===== src/rtl/serial_add_sub.sv =====
// Chunk-serial adder/subtractor: CHUNK bits per cycle with a registered carry between
// chunks, so the combinational carry chain never exceeds CHUNK bits.
module serial_add_sub #(
    parameter int WIDTH = 32,
    parameter int CHUNK = 8
) (
    input  logic             clk,
    input  logic             rst,
    input  logic             start,
    input  logic             op,
    input  logic [WIDTH-1:0] a,
    input  logic [WIDTH-1:0] b,
    output logic             busy,
    output logic             done,
    output logic [WIDTH-1:0] result,
    output logic             cout,
    output logic             ovf,
    output logic             zero
);
    localparam int NCHUNK = WIDTH / CHUNK;
    localparam int IW = (NCHUNK > 1) ? $clog2(NCHUNK) : 1;
    localparam logic [IW-1:0] LAST = IW'(NCHUNK - 1);

    typedef enum logic [1:0] {IDLE, RUN, DONE} state_t;

    state_t           state, state_nxt;
    logic [WIDTH-1:0] a_q, bx_q, work_q, work_nxt;
    logic [IW-1:0]    idx;
    logic             carry;
    logic [CHUNK:0]   chunk_sum;
    logic             accept, last;
    int               base;

    // NOTE: every signal written here gets a default first, so no path leaves it unassigned (no latch).
    always_comb begin
        state_nxt = state;
        accept    = 1'b0;
        last      = 1'b0;
        busy      = 1'b0;
        done      = 1'b0;
        unique case (state)
            IDLE: begin
                if (start) begin
                    accept    = 1'b1;
                    state_nxt = RUN;
                end
            end
            RUN: begin
                busy = 1'b1;
                if (idx == LAST) begin
                    last      = 1'b1;
                    state_nxt = DONE;
                end
            end
            DONE: begin
                done      = 1'b1;
                accept    = start;
                state_nxt = start ? RUN : IDLE;
            end
            default: state_nxt = IDLE;
        endcase
    end

    // One CHUNK-wide slice of the shared adder; subtraction already lives in bx_q and carry.
    always_comb begin
        base      = int'(idx) * CHUNK;
        chunk_sum = {1'b0, a_q[base +: CHUNK]} + {1'b0, bx_q[base +: CHUNK]}
                  + {{CHUNK{1'b0}}, carry};
        work_nxt  = work_q;
        work_nxt[base +: CHUNK] = chunk_sum[CHUNK-1:0];
    end

    // NOTE: sequential state uses non-blocking assignments so every register sees pre-edge values.
    always_ff @(posedge clk) begin
        if (rst) begin
            state  <= IDLE;
            idx    <= '0;
            carry  <= 1'b0;
            result <= '0;
            cout   <= 1'b0;
            ovf    <= 1'b0;
            zero   <= 1'b0;
        end else begin
            state <= state_nxt;
            if (accept) begin
                idx   <= '0;
                carry <= op;
            end else if (busy) begin
                idx   <= last ? '0 : idx + 1'b1;
                carry <= chunk_sum[CHUNK];
            end
            // The last chunk is folded in directly so the flags are ready in the done cycle.
            if (last) begin
                result <= work_nxt;
                cout   <= chunk_sum[CHUNK];
                ovf    <= (a_q[WIDTH-1] == bx_q[WIDTH-1]) && (work_nxt[WIDTH-1] != a_q[WIDTH-1]);
                zero   <= (work_nxt == '0);
            end
        end
    end

    // NOTE: operand and work registers have no reset; they are always reloaded before being read.
    always_ff @(posedge clk) begin
        if (accept) begin
            a_q  <= a;
            bx_q <= b ^ {WIDTH{op}};
        end else if (busy) begin
            work_q <= work_nxt;
        end
    end
endmodule

===== config.mk =====
export PLATFORM = ihp-sg13g2
export DESIGN_NAME = serial_add_sub
export DESIGN_NICKNAME = d
export VERILOG_FILES = /design/src/rtl/serial_add_sub.sv
export SDC_FILE = /design/constraint.sdc
export NUM_CORES = 1
export LEC_CHECK = 0
export ABC_AREA = 1
export BUFFER_PORTS_ARGS = -buffer_cell sg13g2_buf_4
export CAP_MARGIN = 0
export CORE_MARGIN = 22
export CORE_UTILIZATION = 45
export CTS_BUF_LIST = sg13g2_buf_4 sg13g2_buf_8 sg13g2_buf_16
export DETAILED_ROUTE_END_ITERATION = 8
export GPL_ROUTABILITY_DRIVEN = 0
export GPL_TIMING_DRIVEN = 0
export PLACE_DENSITY = 0.67
export SETUP_SLACK_MARGIN = 0.05
export SLEW_MARGIN = 20
export SYNTH_ARGS = -nofsm -noshare
export SYNTH_HDL_FRONTEND = slang
export SYNTH_SLANG_ARGS = --single-unit
export TNS_END_PERCENT = 1

===== constraint.sdc =====
create_clock -name clk -period 4.2 [get_ports clk]
set_clock_uncertainty 0.05 [all_clocks]
set_input_delay 0.42 -clock clk [delete_from_list [all_inputs] [get_ports clk]]
set_output_delay 0.42 -clock clk [all_outputs]
set_load 0.1 [all_outputs]

==> run summary, run 1 <==
CLOCK NETWORK
------------------------------------------------------------------------------------
Number of gates resized after CTS                                                  0
Number of buffers on the longest clock path                                        3
Number of buffers inserted for hold repair after clock tree synthesis              0
Root Buffer                                                             sg13g2_buf_8
Clock tree from TritonCTS                                                      built
Inserted Clock Buffers                                                            49
# clock sinks                                                                    129
Number of levels in the clock H-tree                                               5
Setup Fix Bufs, Post-CTS                                                           0
Clock latency on the worst-skew pair                                         0.37 ns
CTS clock-pin slew for the worst setup and hold paths                        0.03 ns

ROUTING
------------------------------------------------------------------------------------
Average via count per standard cell                                            5.287
Detailed Route Iter0 Violations                                                  149
Wire length per cell after detailed routing                                 25.74 um
Wire length reported by the detailed router                                 26300 um
Total via count after detailed routing                                          5403
Number of remaining DRC errors                                                     0
DRT Pass-1 Iters                                                                   4
Post-detailed-route count of antenna-violating nets                                0

GLOBAL ROUTING
------------------------------------------------------------------------------------
Number of antenna violations at the first check in global routing                  0
Largest net degree at the start of global routing                                 17
Global-route wire length before repair                                      39920 um
Global router's overall resource usage                                        8.546%
GRT overflow                                                                       0
Vias in the first global route                                                  5804

LAYOUT
------------------------------------------------------------------------------------
Final Net Count                                                                 1091
Share of cells above drive strength 1                                         19.47%
Commonest non-fill, non-tap cells in the layout                         129 x sg13g2_dfrbpq_1, 129 x sg13g2_tiehi, 106 x sg13g2_buf_4, 99 x sg13g2_nand2_1, 92 x sg13g2_a21oi_1
Ant diodes                                                                         0
Area growth syn-to-layout                                                     35.52%

STA
------------------------------------------------------------------------------------
Minimum period implied by the final worst setup slack                       3.059 ns
Slew Limit Headroom                                                           82.77%
Least-Margin Pin Slew                                                      0.4321 ns
Hold Vio Cnt, Final                                                                0
Finish-stage setup viols                                                           0
Highest Clock Rate                                                         326.9 MHz
Period Utilization, post-route                                                72.84%
Worst-case hold slack                                                      0.1491 ns
Final number of max-transition violations                                          0
RSZ-0062 raised after global routing                                              no
Pins over their fanout limit                                                       1
Fin Setup TNS                                                                   0 ns

FLOORPLAN
------------------------------------------------------------------------------------
# IOs                                                                            105
Core area                                                                  25680 um2
Std cell rows                                                                     42
Height of the die                                                             206 um
Initial core utilization                                                      45.99%
X dimension of the die                                                        206 um
Die area                                                                   42440 um2
Tapcells                                                                           0

LOGIC SYNTHESIS
------------------------------------------------------------------------------------
Top flip-flop cell by instance count after synthesis                    sg13g2_dfrbpq_1
Share of the yosys chip area belonging to registers                           53.51%
Number of unique standard cell types used by synthesis                            28
Flop and latch count out of synthesis                                            129
Per-instance average area after synthesis                                  16.78 um2
Cell area after synthesis                                                  11810 um2
Gate count after technology mapping                                              704
Total of warnings raised by yosys                                                  1

CRITICAL PATH
------------------------------------------------------------------------------------
Highest fanout seen on the critical path                                           8
Data required time at the worst endpoint                                     4.40 ns
Data arrival time of the critical path                                       3.26 ns
Crit. Startpoint                                                              idx[1]
Reg-to-reg startpoint                                                         idx[1]
WS Path Type                                                            register to register
CP Capture Type                                                             register
Nature of the critical path startpoint                                      register

HOLD PATH
------------------------------------------------------------------------------------
Startpoint of the lowest-slack hold path                                         rst
Worst hold-check path type                                              input port to register

PLACED DESIGN
------------------------------------------------------------------------------------
Port-buffer cells                                                                102
Dpl hpwl                                                                    20900 um

PWR
------------------------------------------------------------------------------------
P per Cell Area                                                         258.1 nW/um2
Worst vdd ir                                                                 5482 uV
Static leakage                                                             0.7180 uW

STATUS
------------------------------------------------------------------------------------
Violated checks                                                         max-fanout violations
Result of the run                                                       complete, but fails checks

RUN
------------------------------------------------------------------------------------
Total of max-cap violations                                                        0

==> cells in the mapped netlist, types with 12 or more instances <==
master,n,area share [%]
sg13g2_a21oi_1,92,7.1
sg13g2_nor2_1,86,5.3
sg13g2_nand2_2,24,2.2
sg13g2_a22oi_1,16,1.5
sg13g2_nand3_1,29,2.2
sg13g2_mux2_1,32,4.9
sg13g2_inv_1,30,1.4
sg13g2_o21ai_1,37,2.8
sg13g2_nand2b_1,12,0.92
sg13g2_xnor2_1,44,5.4
sg13g2_buf_1,33,2.0
sg13g2_nand2_1,99,6.1
sg13g2_dfrbpq_1,129,54
==> worst max-delay path, cell delays in order (launching register included) <==
cell and delay, ns:
sg13g2_dfrbpq_1 0.21, sg13g2_buf_16 0.09, sg13g2_buf_1 0.19, sg13g2_nor2_2 0.14
sg13g2_buf_8 0.11, sg13g2_buf_1 0.20, sg13g2_a22oi_1 0.12, sg13g2_nand3_1 0.17
sg13g2_xor2_1 0.20, sg13g2_nand2_2 0.09, sg13g2_nand2_2 0.05, sg13g2_xnor2_1 0.35
sg13g2_nand2_1 0.15, sg13g2_nand2_2 0.08, sg13g2_nand2_1 0.10, sg13g2_nor2_2 0.08
sg13g2_nand2_2 0.05, sg13g2_nor2_2 0.05, sg13g2_nand2_2 0.05, sg13g2_nor2_2 0.06
sg13g2_nand2_2 0.06, sg13g2_nor2_2 0.06, sg13g2_nand3_1 0.16, sg13g2_a21oi_2 0.08
==> power by group <==
part	total [uW]	switching, uW	internal (uW)
Sequential	1950	67.3	1880
Clock	1580	456	1130
Combinational	598	360	238
==> cells by family after synthesis <==
group / count (synthesis) / share of synthesized area, %
AOI/OAI and AO/OA: 148 / 11.73
xor gates and xnor gates: 48 / 5.900
buffers and inverters: 76 / 5.424
DFF: 129 / 53.51
muxes: 32 / 4.917
other: 1 / 0.06146
and+or+nand+nor: 270 / 18.45
==> registers in the layout, indices dropped and copies added (netlist names) <==
name,flops
carry,1
work_q,25
result,32
zero,1
cout,1
bx_q,32
state,2
a_q,32
ovf,1
idx,2
==> routing by layer <==
layer / vias up / wire length, um / global-route usage, % / share of wire [%]
Metal1: 2927 / - / - / -
Metal2: 2401 / 13270 / 20.06 / 50
Metal3: 73 / 12380 / 14.55 / 47
Metal4: 2 / 629 / 0.1680 / 2.4
Metal5: - / 23 / 0 / 0.087
==> metrics by stage <==
stage	cell area (um2)	setup slack, ns	total power (uW)	instances	util [%]
after floorplan	12740	2.261	2349	832	-
after global placement	14220	1.643	2535	934	55.37
after detailed placement	14500	1.158	2555	972	56.44
after CTS	16000	1.161	4143	1022	62.32
after global routing	16000	0.9415	4289	1022	62.32
final	16000	1.141	4131	1022	62.32
==> worst paths after layout <==
path,depth (start not counted),to,slack [ns]
min,2,carry,0.15
min reg2reg,2,work_q[31],0.24
max,23,zero,1.14
max reg2reg,23,zero,1.14
==> cell type report <==
| type | instances | area, um2 |
|---|---|---|
| Inverter | 33 | 196.0 |
| Timing Repair Buffer | 140 | 1756 |
| Fill cell | 1342 | 9676 |
| Tie cell | 129 | 936.2 |
| Buffer | 43 | 444.5 |
| Clock inverter | 1 | 5.443 |
| Sequential cell | 129 | 6320 |
| Multi-Input combinational cell | 498 | 4843 |
| Clock buffer | 49 | 1504 |
No activity file was read; power rests on OpenSTA's default activity.
==> run 2, diff against run 1 <==
--- a/config.mk
+++ b/config.mk
@@ -5,7 +5,7 @@
 export SDC_FILE = /design/constraint.sdc
 export NUM_CORES = 1
 export LEC_CHECK = 0
-export ABC_AREA = 1
+export ABC_AREA = 0
 export BUFFER_PORTS_ARGS = -buffer_cell sg13g2_buf_4
 export CAP_MARGIN = 0
 export CORE_MARGIN = 22
@@ -14,7 +14,7 @@
 export DETAILED_ROUTE_END_ITERATION = 8
 export GPL_ROUTABILITY_DRIVEN = 0
 export GPL_TIMING_DRIVEN = 0
-export PLACE_DENSITY = 0.67
+export PLACE_DENSITY = 0.69
 export SETUP_SLACK_MARGIN = 0.05
 export SLEW_MARGIN = 20
 export SYNTH_ARGS = -nofsm -noshare
==> constraint.sdc (replaced) <==
create_clock -name clk -period 2.4 [get_ports clk]
set_clock_uncertainty 0.05 [all_clocks]
set_input_delay 0.24 -clock clk [delete_from_list [all_inputs] [get_ports clk]]
set_output_delay 0.24 -clock clk [all_outputs]
set_load 0.1 [all_outputs]
==> run 2 against run 1 <==
The run still ends with max-fanout violations unresolved. Sequential share of layout area shrank 2.8 points. Synthesized cell count shrank 9.5%. Worst hold slack lost 0.13 ns. Clock power grew 75%. Cell count shrank 1.5%. Routed wire length grew 0.23%. Flip-flop and latch count shrank 1. Via count grew 2.9%. Non-clock buffer count grew 55. First-iteration DRC count grew 88%. Largest cell class unchanged. Highest routed layer is now Metal4.
==> run summary, run 2 <==
GLOBAL ROUTING
-------------------------------------------------------------------------------------
GRT overflow                                                                        0   unchanged
Vias in the first global route                                                   5773   -0.53%
Global router's overall resource usage                                         8.319%   -0.23 points
Global-route wire length before repair                                       39810 um   -0.27%
Number of antenna violations at the first check in global routing                   0   unchanged
Largest net degree at the start of global routing                                  17   unchanged

CLOCK NETWORK
-------------------------------------------------------------------------------------
Number of levels in the clock H-tree                                                5   unchanged
Clock tree from TritonCTS                                                       built
Clock latency on the worst-skew pair                                          0.37 ns   about the same
Inserted Clock Buffers                                                             49   unchanged
CTS clock-pin slew for the worst setup and hold paths                         0.02 ns   about the same
# clock sinks                                                                     128   -0.78%
Number of buffers on the longest clock path                                         3   unchanged
Root Buffer                                                              sg13g2_buf_8

PWR
-------------------------------------------------------------------------------------
Internal power of the cells                                                   5940 uW   +83%
Net switching power of the design                                             1589 uW   +80%
P per Cell Area                                                          440.4 nW/um2   +71%
Static leakage                                                              0.7456 uW   +3.8%
Overall power consumption                                                     7530 uW   +82%
Sequential power share                                                          46.0%   -1.2 points
Worst vdd ir                                                                 11110 uV   +100%
Fraction of power consumed by combinational cells                               17.2%   +2.7 points
Power share of the clock group                                                  36.7%   -1.6 points
Proportion of total power due to net switching                                 21.10%   -0.26 points

STA
-------------------------------------------------------------------------------------
Finish-stage setup viols                                                            0   unchanged
Fin Setup TNS                                                                    0 ns   unchanged
Worst-case hold slack                                                      0.01508 ns   -0.1340 ns
Final number of max-transition violations                                           0   unchanged
Worst Setup Slack, final                                                   0.08074 ns   -1.060 ns
Least-Margin Pin Slew                                                       0.4715 ns   +0.03943 ns
Slew Limit Headroom                                                            81.19%   -1.6 points
Period Utilization, post-route                                                 96.64%   +24 points
Minimum period implied by the final worst setup slack                        2.319 ns   -0.7401 ns
Highest Clock Rate                                                          431.2 MHz   +32%
Pins over their fanout limit                                                        1   unchanged
Hold Vio Cnt, Final                                                                 0   unchanged

LAYOUT
-------------------------------------------------------------------------------------
Ant diodes                                                                          0   unchanged
Total non-filler cell area in the finished layout                           17100 um2   +6.8%
Area growth syn-to-layout                                                      41.54%
Most frequent standard cell in the layout excluding fill and tap cells   sg13g2_tiehi
Leading registers by flop count                                          a_q (32), bx_q (32), result (32)
Share of cells above drive strength 1                                          18.37%   -1.1 points
Final Net Count                                                                  1077   -1.3%
Commonest non-fill, non-tap cells in the layout                          128 x sg13g2_tiehi, 127 x sg13g2_dfrbpq_1, 109 x sg13g2_buf_4, 99 x sg13g2_nand2_1, 78 x sg13g2_buf_1

LOGIC SYNTHESIS
-------------------------------------------------------------------------------------
Largest area contributor in the synthesized netlist                      sg13g2_dfrbpq_1
Top flip-flop cell by instance count after synthesis                     sg13g2_dfrbpq_1
Most frequently used cell type in the post-synthesis netlist             sg13g2_dfrbpq_1
Fraction of synthesized cell area taken by the top area cell type              51.91%   -1.6 points
Commonest cells in the netlist                                           128 x sg13g2_dfrbpq_1, 99 x sg13g2_nand2_1, 56 x sg13g2_o21ai_1
Total of warnings raised by yosys                                                   1   unchanged
Gate count after technology mapping                                               637   -9.5%
Cell area after synthesis                                                   12080 um2   +2.3%
Synth top area cells                                                     sg13g2_dfrbpq_1 52%, sg13g2_mux2_1 8.3%, sg13g2_nand2_1 5.9%
Share of the yosys chip area belonging to registers                            51.91%   -1.6 points
Number of unique standard cell types used by synthesis                             40   +43%
Per-instance average area after synthesis                                   18.96 um2   +13%
Flop and latch count out of synthesis                                             128   -0.78%

CRITICAL PATH
-------------------------------------------------------------------------------------
WS Path Type                                                             register to register
Nature of the critical path startpoint                                       register
Highest fanout seen on the critical path                                            8   unchanged
Data arrival time of the critical path                                        2.51 ns   -0.75 ns
Data required time at the worst endpoint                                      2.59 ns   -1.81 ns
CP Capture Type                                                              register

ROUTING
-------------------------------------------------------------------------------------
DRT Pass-1 Iters                                                                    4   unchanged
Average via count per standard cell                                             5.519   +4.4%
Detailed Route Iter0 Violations                                                   280   +88%
Post-detailed-route count of antenna-violating nets                                 0   unchanged
Metal4 wire length                                                             593 um   -5.7%
Number of remaining DRC errors                                                      0   unchanged
Length of routed Metal3 wiring                                               12090 um   -2.3%
Wire length per cell after detailed routing                                  26.18 um   +1.7%
Wire length reported by the detailed router                                  26360 um   +0.23%
Total via count after detailed routing                                           5558   +2.9%
Metal2 Routed Length                                                         13680 um   +3.1%

FLOORPLAN
-------------------------------------------------------------------------------------
X dimension of the die                                                       207.8 um   +0.90%
Die area                                                                    43200 um2   +1.8%
Core area                                                                   26600 um2   +3.6%
Tapcells                                                                            0   unchanged
# IOs                                                                             105   unchanged
Height of the die                                                            207.8 um   +0.90%
Initial core utilization                                                       45.41%   -0.58 points
Std cell rows                                                                      43   +2.4%

PLACED DESIGN
-------------------------------------------------------------------------------------
Port-buffer cells                                                                 102   unchanged
Dpl hpwl                                                                     19930 um   -4.6%
Instance area at placement                                                  14740 um2   +1.7%
Worst slack at placement                                                   -0.8291 ns   -1.987 ns

HOLD PATH
-------------------------------------------------------------------------------------
Worst hold-check path type                                               input port to register

STATUS
-------------------------------------------------------------------------------------
Violated checks                                                          max-fanout violations
Result of the run                                                        complete, but fails checks

RUN
-------------------------------------------------------------------------------------
Total of max-cap violations                                                         0   unchanged

run 2: power by group through the flow:
stage | Sequential, uW | Combinational [uW] | Clock, uW
after global routing | 3500 | 1410 | 2910
after floorplan | 3420 | 821 | 0
after CTS | 3470 | 1200 | 2790
final | 3470 | 1300 | 2770
after global placement | 3480 | 1080 | 0
after detailed placement | 3490 | 1120 | 0
run 2: critical path, cell delays in order (launching register included):
cell and delay, ns:
sg13g2_dfrbpq_1 0.23, sg13g2_buf_16 0.11, sg13g2_buf_8 0.10, sg13g2_buf_16 0.09
sg13g2_buf_4 0.16, sg13g2_mux4_1 0.29, sg13g2_xor2_1 0.17, sg13g2_buf_1 0.11
sg13g2_buf_1 0.09, sg13g2_nand3_1 0.09, sg13g2_nor3_1 0.12, sg13g2_or4_1 0.15
sg13g2_nor4_2 0.06, sg13g2_buf_8 0.09, sg13g2_or4_1 0.20, sg13g2_o21ai_1 0.09
run 2: what timing repair did:
action / 4_1_cts / 5_1_grt
setup endpoints to repair: 39 / 6
pin swaps: 3 / 6
endpoints found under the hold margin: 20 / 19
hold buffers: 20 / 19
gates resized for setup: 9 / 5
setup buffers: 7 / 10
run 2: layer usage:
metal	GRT usage [%]	share of wire (%)	vias to the layer above
Metal4	0.04164	2.2	0
Metal2	20.16	52	2503
Metal1	-	-	2941
Metal5	0	0	-
Metal3	13.78	46	114
run 2: worst paths after layout:
path         endpoint  slack (ns)  depth (start not counted)     start
max              zero        0.08                         15    idx[0]
min            a_q[8]        0.02                          2      a[8]
max reg2reg      zero        0.08                         15    idx[0]
min reg2reg  bx_q[23]        0.23                          2  bx_q[23]
run 2: metrics by stage:
step	utilization, %	std cells
after floorplan	-	764
after global placement	54.44	866
after detailed placement	55.42	902
after CTS	62.70	978
after global routing	64.27	1007
final	64.27	1007
run 2: kinds of logic (layout without fill, tap and decap cells):
family	count (synthesis)	after routing	synth area share, %
xor gates and xnor gates	46	46	5.527
buffers and inverters	55	298	4.191
muxes	73	73	13.64
and+or+nand+nor	217	217	15.37
other	1	128	0.06008
AOI/OAI and AO/OA	117	117	9.311
DFF	128	128	51.91
run 2: area by class of cell:
type | count | area [um2]
Tie cell | 128 | 929.0
Buffer | 44 | 444.5
Sequential cell | 128 | 6272
Fill cell | 1243 | 9506
Timing Repair Buffer | 194 | 2580
Multi-Input combinational cell | 453 | 5307
Inverter | 11 | 61.69
Clock buffer | 49 | 1504
==> run 3, diff against run 2 <==
--- a/config.mk
+++ b/config.mk
@@ -8,14 +8,13 @@
 export ABC_AREA = 0
 export BUFFER_PORTS_ARGS = -buffer_cell sg13g2_buf_4
 export CAP_MARGIN = 0
-export CORE_MARGIN = 22
 export CORE_UTILIZATION = 45
 export CTS_BUF_LIST = sg13g2_buf_4 sg13g2_buf_8 sg13g2_buf_16
 export DETAILED_ROUTE_END_ITERATION = 8
 export GPL_ROUTABILITY_DRIVEN = 0
 export GPL_TIMING_DRIVEN = 0
 export PLACE_DENSITY = 0.69
-export SETUP_SLACK_MARGIN = 0.05
+export SETUP_SLACK_MARGIN = 0.1
 export SLEW_MARGIN = 20
 export SYNTH_ARGS = -nofsm -noshare
 export SYNTH_HDL_FRONTEND = slang
==> run 3 against run 2 <==
The flow still finishes with violations (max-fanout violations). Highest routed layer is now Metal5. Largest power group unchanged. Critical path depth stayed put. Flip-flop and latch count unchanged. Via count fell by 2.5%. Cell count down 3.1%.
==> run summary, run 3 (same netlist as run 2, synthesis figures left out) <==
STATUS
-------------------------------------------------------------------------------------
Result of the run                                                        complete, but fails checks
Violated checks                                                          max-fanout violations

PWR
-------------------------------------------------------------------------------------
Overall power consumption                                                     7472 uW   -0.77%
P per Cell Area                                                          449.7 nW/um2   +2.1%
Worst vdd ir                                                                  6069 uV   -45%
Static leakage                                                              0.7164 uW   -3.9%

STA
-------------------------------------------------------------------------------------
Period Utilization, post-route                                                 89.66%   -7.0 points
Hold Vio Cnt, Final                                                                 0   unchanged
Highest Clock Rate                                                          464.7 MHz   +7.8%
Slew Limit Headroom                                                            83.14%   +1.9 points
Finish-stage setup viols                                                            0   unchanged
Least-Margin Pin Slew                                                       0.4228 ns   -0.04879 ns
Pins over their fanout limit                                                        1   unchanged
Final number of max-transition violations                                           0   unchanged
Minimum period implied by the final worst setup slack                        2.152 ns   -0.1674 ns
RSZ-0062 raised after global routing                                              yes

GLOBAL ROUTING
-------------------------------------------------------------------------------------
Global router's overall resource usage                                         8.990%   +0.67 points
Largest net degree at the start of global routing                                  17   unchanged
GRT overflow                                                                        0   unchanged
Global-route wire length before repair                                       40230 um   +1.1%
Vias in the first global route                                                   5856   +1.4%
Number of antenna violations at the first check in global routing                   0   unchanged

CLOCK NETWORK
-------------------------------------------------------------------------------------
Number of buffers on the longest clock path                                         3   unchanged
Clock latency on the worst-skew pair                                          0.37 ns   about the same
# clock sinks                                                                     128   unchanged
Inserted Clock Buffers                                                             49   unchanged
Number of levels in the clock H-tree                                                5   unchanged
CTS clock-pin slew for the worst setup and hold paths                         0.02 ns   about the same
Clock tree from TritonCTS                                                       built
Root Buffer                                                              sg13g2_buf_8

CRITICAL PATH
-------------------------------------------------------------------------------------
Nature of the critical path startpoint                                       register
Highest fanout seen on the critical path                                            8   unchanged
CP Capture Type                                                              register
WS Path Type                                                             register to register
Data arrival time of the critical path                                        2.35 ns   -0.16 ns
Data required time at the worst endpoint                                      2.60 ns   about the same

LAYOUT
-------------------------------------------------------------------------------------
Area growth syn-to-layout                                                      37.53%
Final design utilization                                                       64.12%   -0.15 points
Fill cell total of the finished layout                                           1246   +0.24%
Commonest non-fill, non-tap cells in the layout                          128 x sg13g2_tiehi, 127 x sg13g2_dfrbpq_1, 108 x sg13g2_buf_4, 99 x sg13g2_nand2_1, 73 x sg13g2_buf_1
Leading registers by flop count                                          a_q (32), bx_q (32), result (32)
Most frequent standard cell in the layout excluding fill and tap cells   sg13g2_tiehi
Cell Count, Final, Fillers Out                                                    976   -3.1%
Ant diodes                                                                          0   unchanged
Share of cells above drive strength 1                                          18.95%   +0.58 points
Final Net Count                                                                  1046   -2.9%

FLOORPLAN
-------------------------------------------------------------------------------------
Std cell rows                                                                      42   -2.3%
X dimension of the die                                                       198.8 um   -4.3%
Tapcells                                                                            0   unchanged
# IOs                                                                             105   unchanged
Core area                                                                   25910 um2   -2.6%
Height of the die                                                            198.8 um   -4.3%
Initial core utilization                                                       46.62%   +1.2 points
Die area                                                                    39540 um2   -8.5%

ROUTING
-------------------------------------------------------------------------------------
Wire length reported by the detailed router                                  25810 um   -2.1%
Detailed Route Iter0 Violations                                                   205   -27%
Number of remaining DRC errors                                                      0   unchanged
Wire length per cell after detailed routing                                  26.44 um   +1.0%
Average via count per standard cell                                             5.552   +0.60%
Post-detailed-route count of antenna-violating nets                                 0   unchanged
DRT Pass-1 Iters                                                                    4   unchanged
Total via count after detailed routing                                           5419   -2.5%

PLACED DESIGN
-------------------------------------------------------------------------------------
Cell count after placement                                                        902   unchanged
Port-buffer cells                                                                 102   unchanged
Dpl hpwl                                                                     20130 um   +0.99%

RUN
-------------------------------------------------------------------------------------
Total of max-cap violations                                                         0   unchanged

HOLD PATH
-------------------------------------------------------------------------------------
Worst hold-check path type                                               input port to register

==> run 3: cell types whose count changed in the layout (fill, tap and decap cells not counted), sizes merged <==
| cell | previous run | this run |
|---|---|---|
| buf | 248 | 244 |
| dlygate4sd3 | 39 | 12 |
==> run 3: per-layer routing <==
layer | part of all wire, % | vias up | wire (um) | global-route usage (%)
Metal5 | 0.27 | - | 69 | 0
Metal3 | 45 | 109 | 11490 | 14.67
Metal2 | 52 | 2423 | 13530 | 21.88
Metal1 | - | 2882 | - | -
Metal4 | 2.8 | 5 | 718 | 0.1343
==> run 3: final timing paths <==
check | from | endpoint | slack [ns] | depth (start not counted)
hold / removal | a[4] | a_q[4] | 0.02 | 2
hold reg to reg | bx_q[23] | bx_q[23] | 0.23 | 2
setup reg to reg | idx[0] | zero | 0.25 | 15
setup / recovery | idx[0] | zero | 0.25 | 15
==> run 3: what timing repair did <==
action                     4_1_cts  5_1_grt
hold endpoints to repair         2       10
hold buffers                     2       10
gates resized for setup          8        7
setup endpoints to repair       49       12
pin swaps                        5        2
setup buffers                   11        2
==> run 3: where the power goes <==
part,internal (uW),switching [uW]
logic,612,629
registers,3310,164
clock network,1970,787
==> run 3: critical path: stages, from the launching register on <==
cell	delay (ns)
sg13g2_dfrbpq_1	0.21
sg13g2_buf_16	0.09
sg13g2_buf_8	0.10
sg13g2_buf_16	0.09
sg13g2_buf_8	0.10
sg13g2_mux4_1	0.26
sg13g2_xor2_1	0.16
sg13g2_buf_8	0.12
sg13g2_buf_2	0.11
sg13g2_nor4_1	0.06
sg13g2_a21oi_1	0.07
sg13g2_nand4_1	0.14
sg13g2_nor4_2	0.19
sg13g2_buf_8	0.12
sg13g2_or4_1	0.09
sg13g2_o21ai_1	0.06
==> run 3: cell type report <==
type                            count  area (um2)  share of cell area [%]
Buffer                             44       446.3                   2.686
Clock buffer                       49        1504                   9.053
Inverter                           11       61.69                  0.3713
Multi-Input combinational cell    453        5296                   31.88
Sequential cell                   128        6272                   37.75
Tie cell                          128       929.0                   5.591
Timing Repair Buffer              163        2105                   12.67
==> run 3: metrics by stage <==
stage | setup slack, ns | instance area, um2 | hold slack (ns) | TNS [ns]
after floorplan | 0.6054 | 13000 | 0.2120 | 0
after global placement | 0.2291 | 14480 | 0.2213 | 0
after detailed placement | -0.7484 | 14740 | 0.2283 | -8.116
after CTS | 0.1275 | 16410 | 0.00002565 | 0
after global routing | 0.07708 | 16610 | 0.0005055 | 0
final | 0.2482 | 16610 | 0.01724 | 0
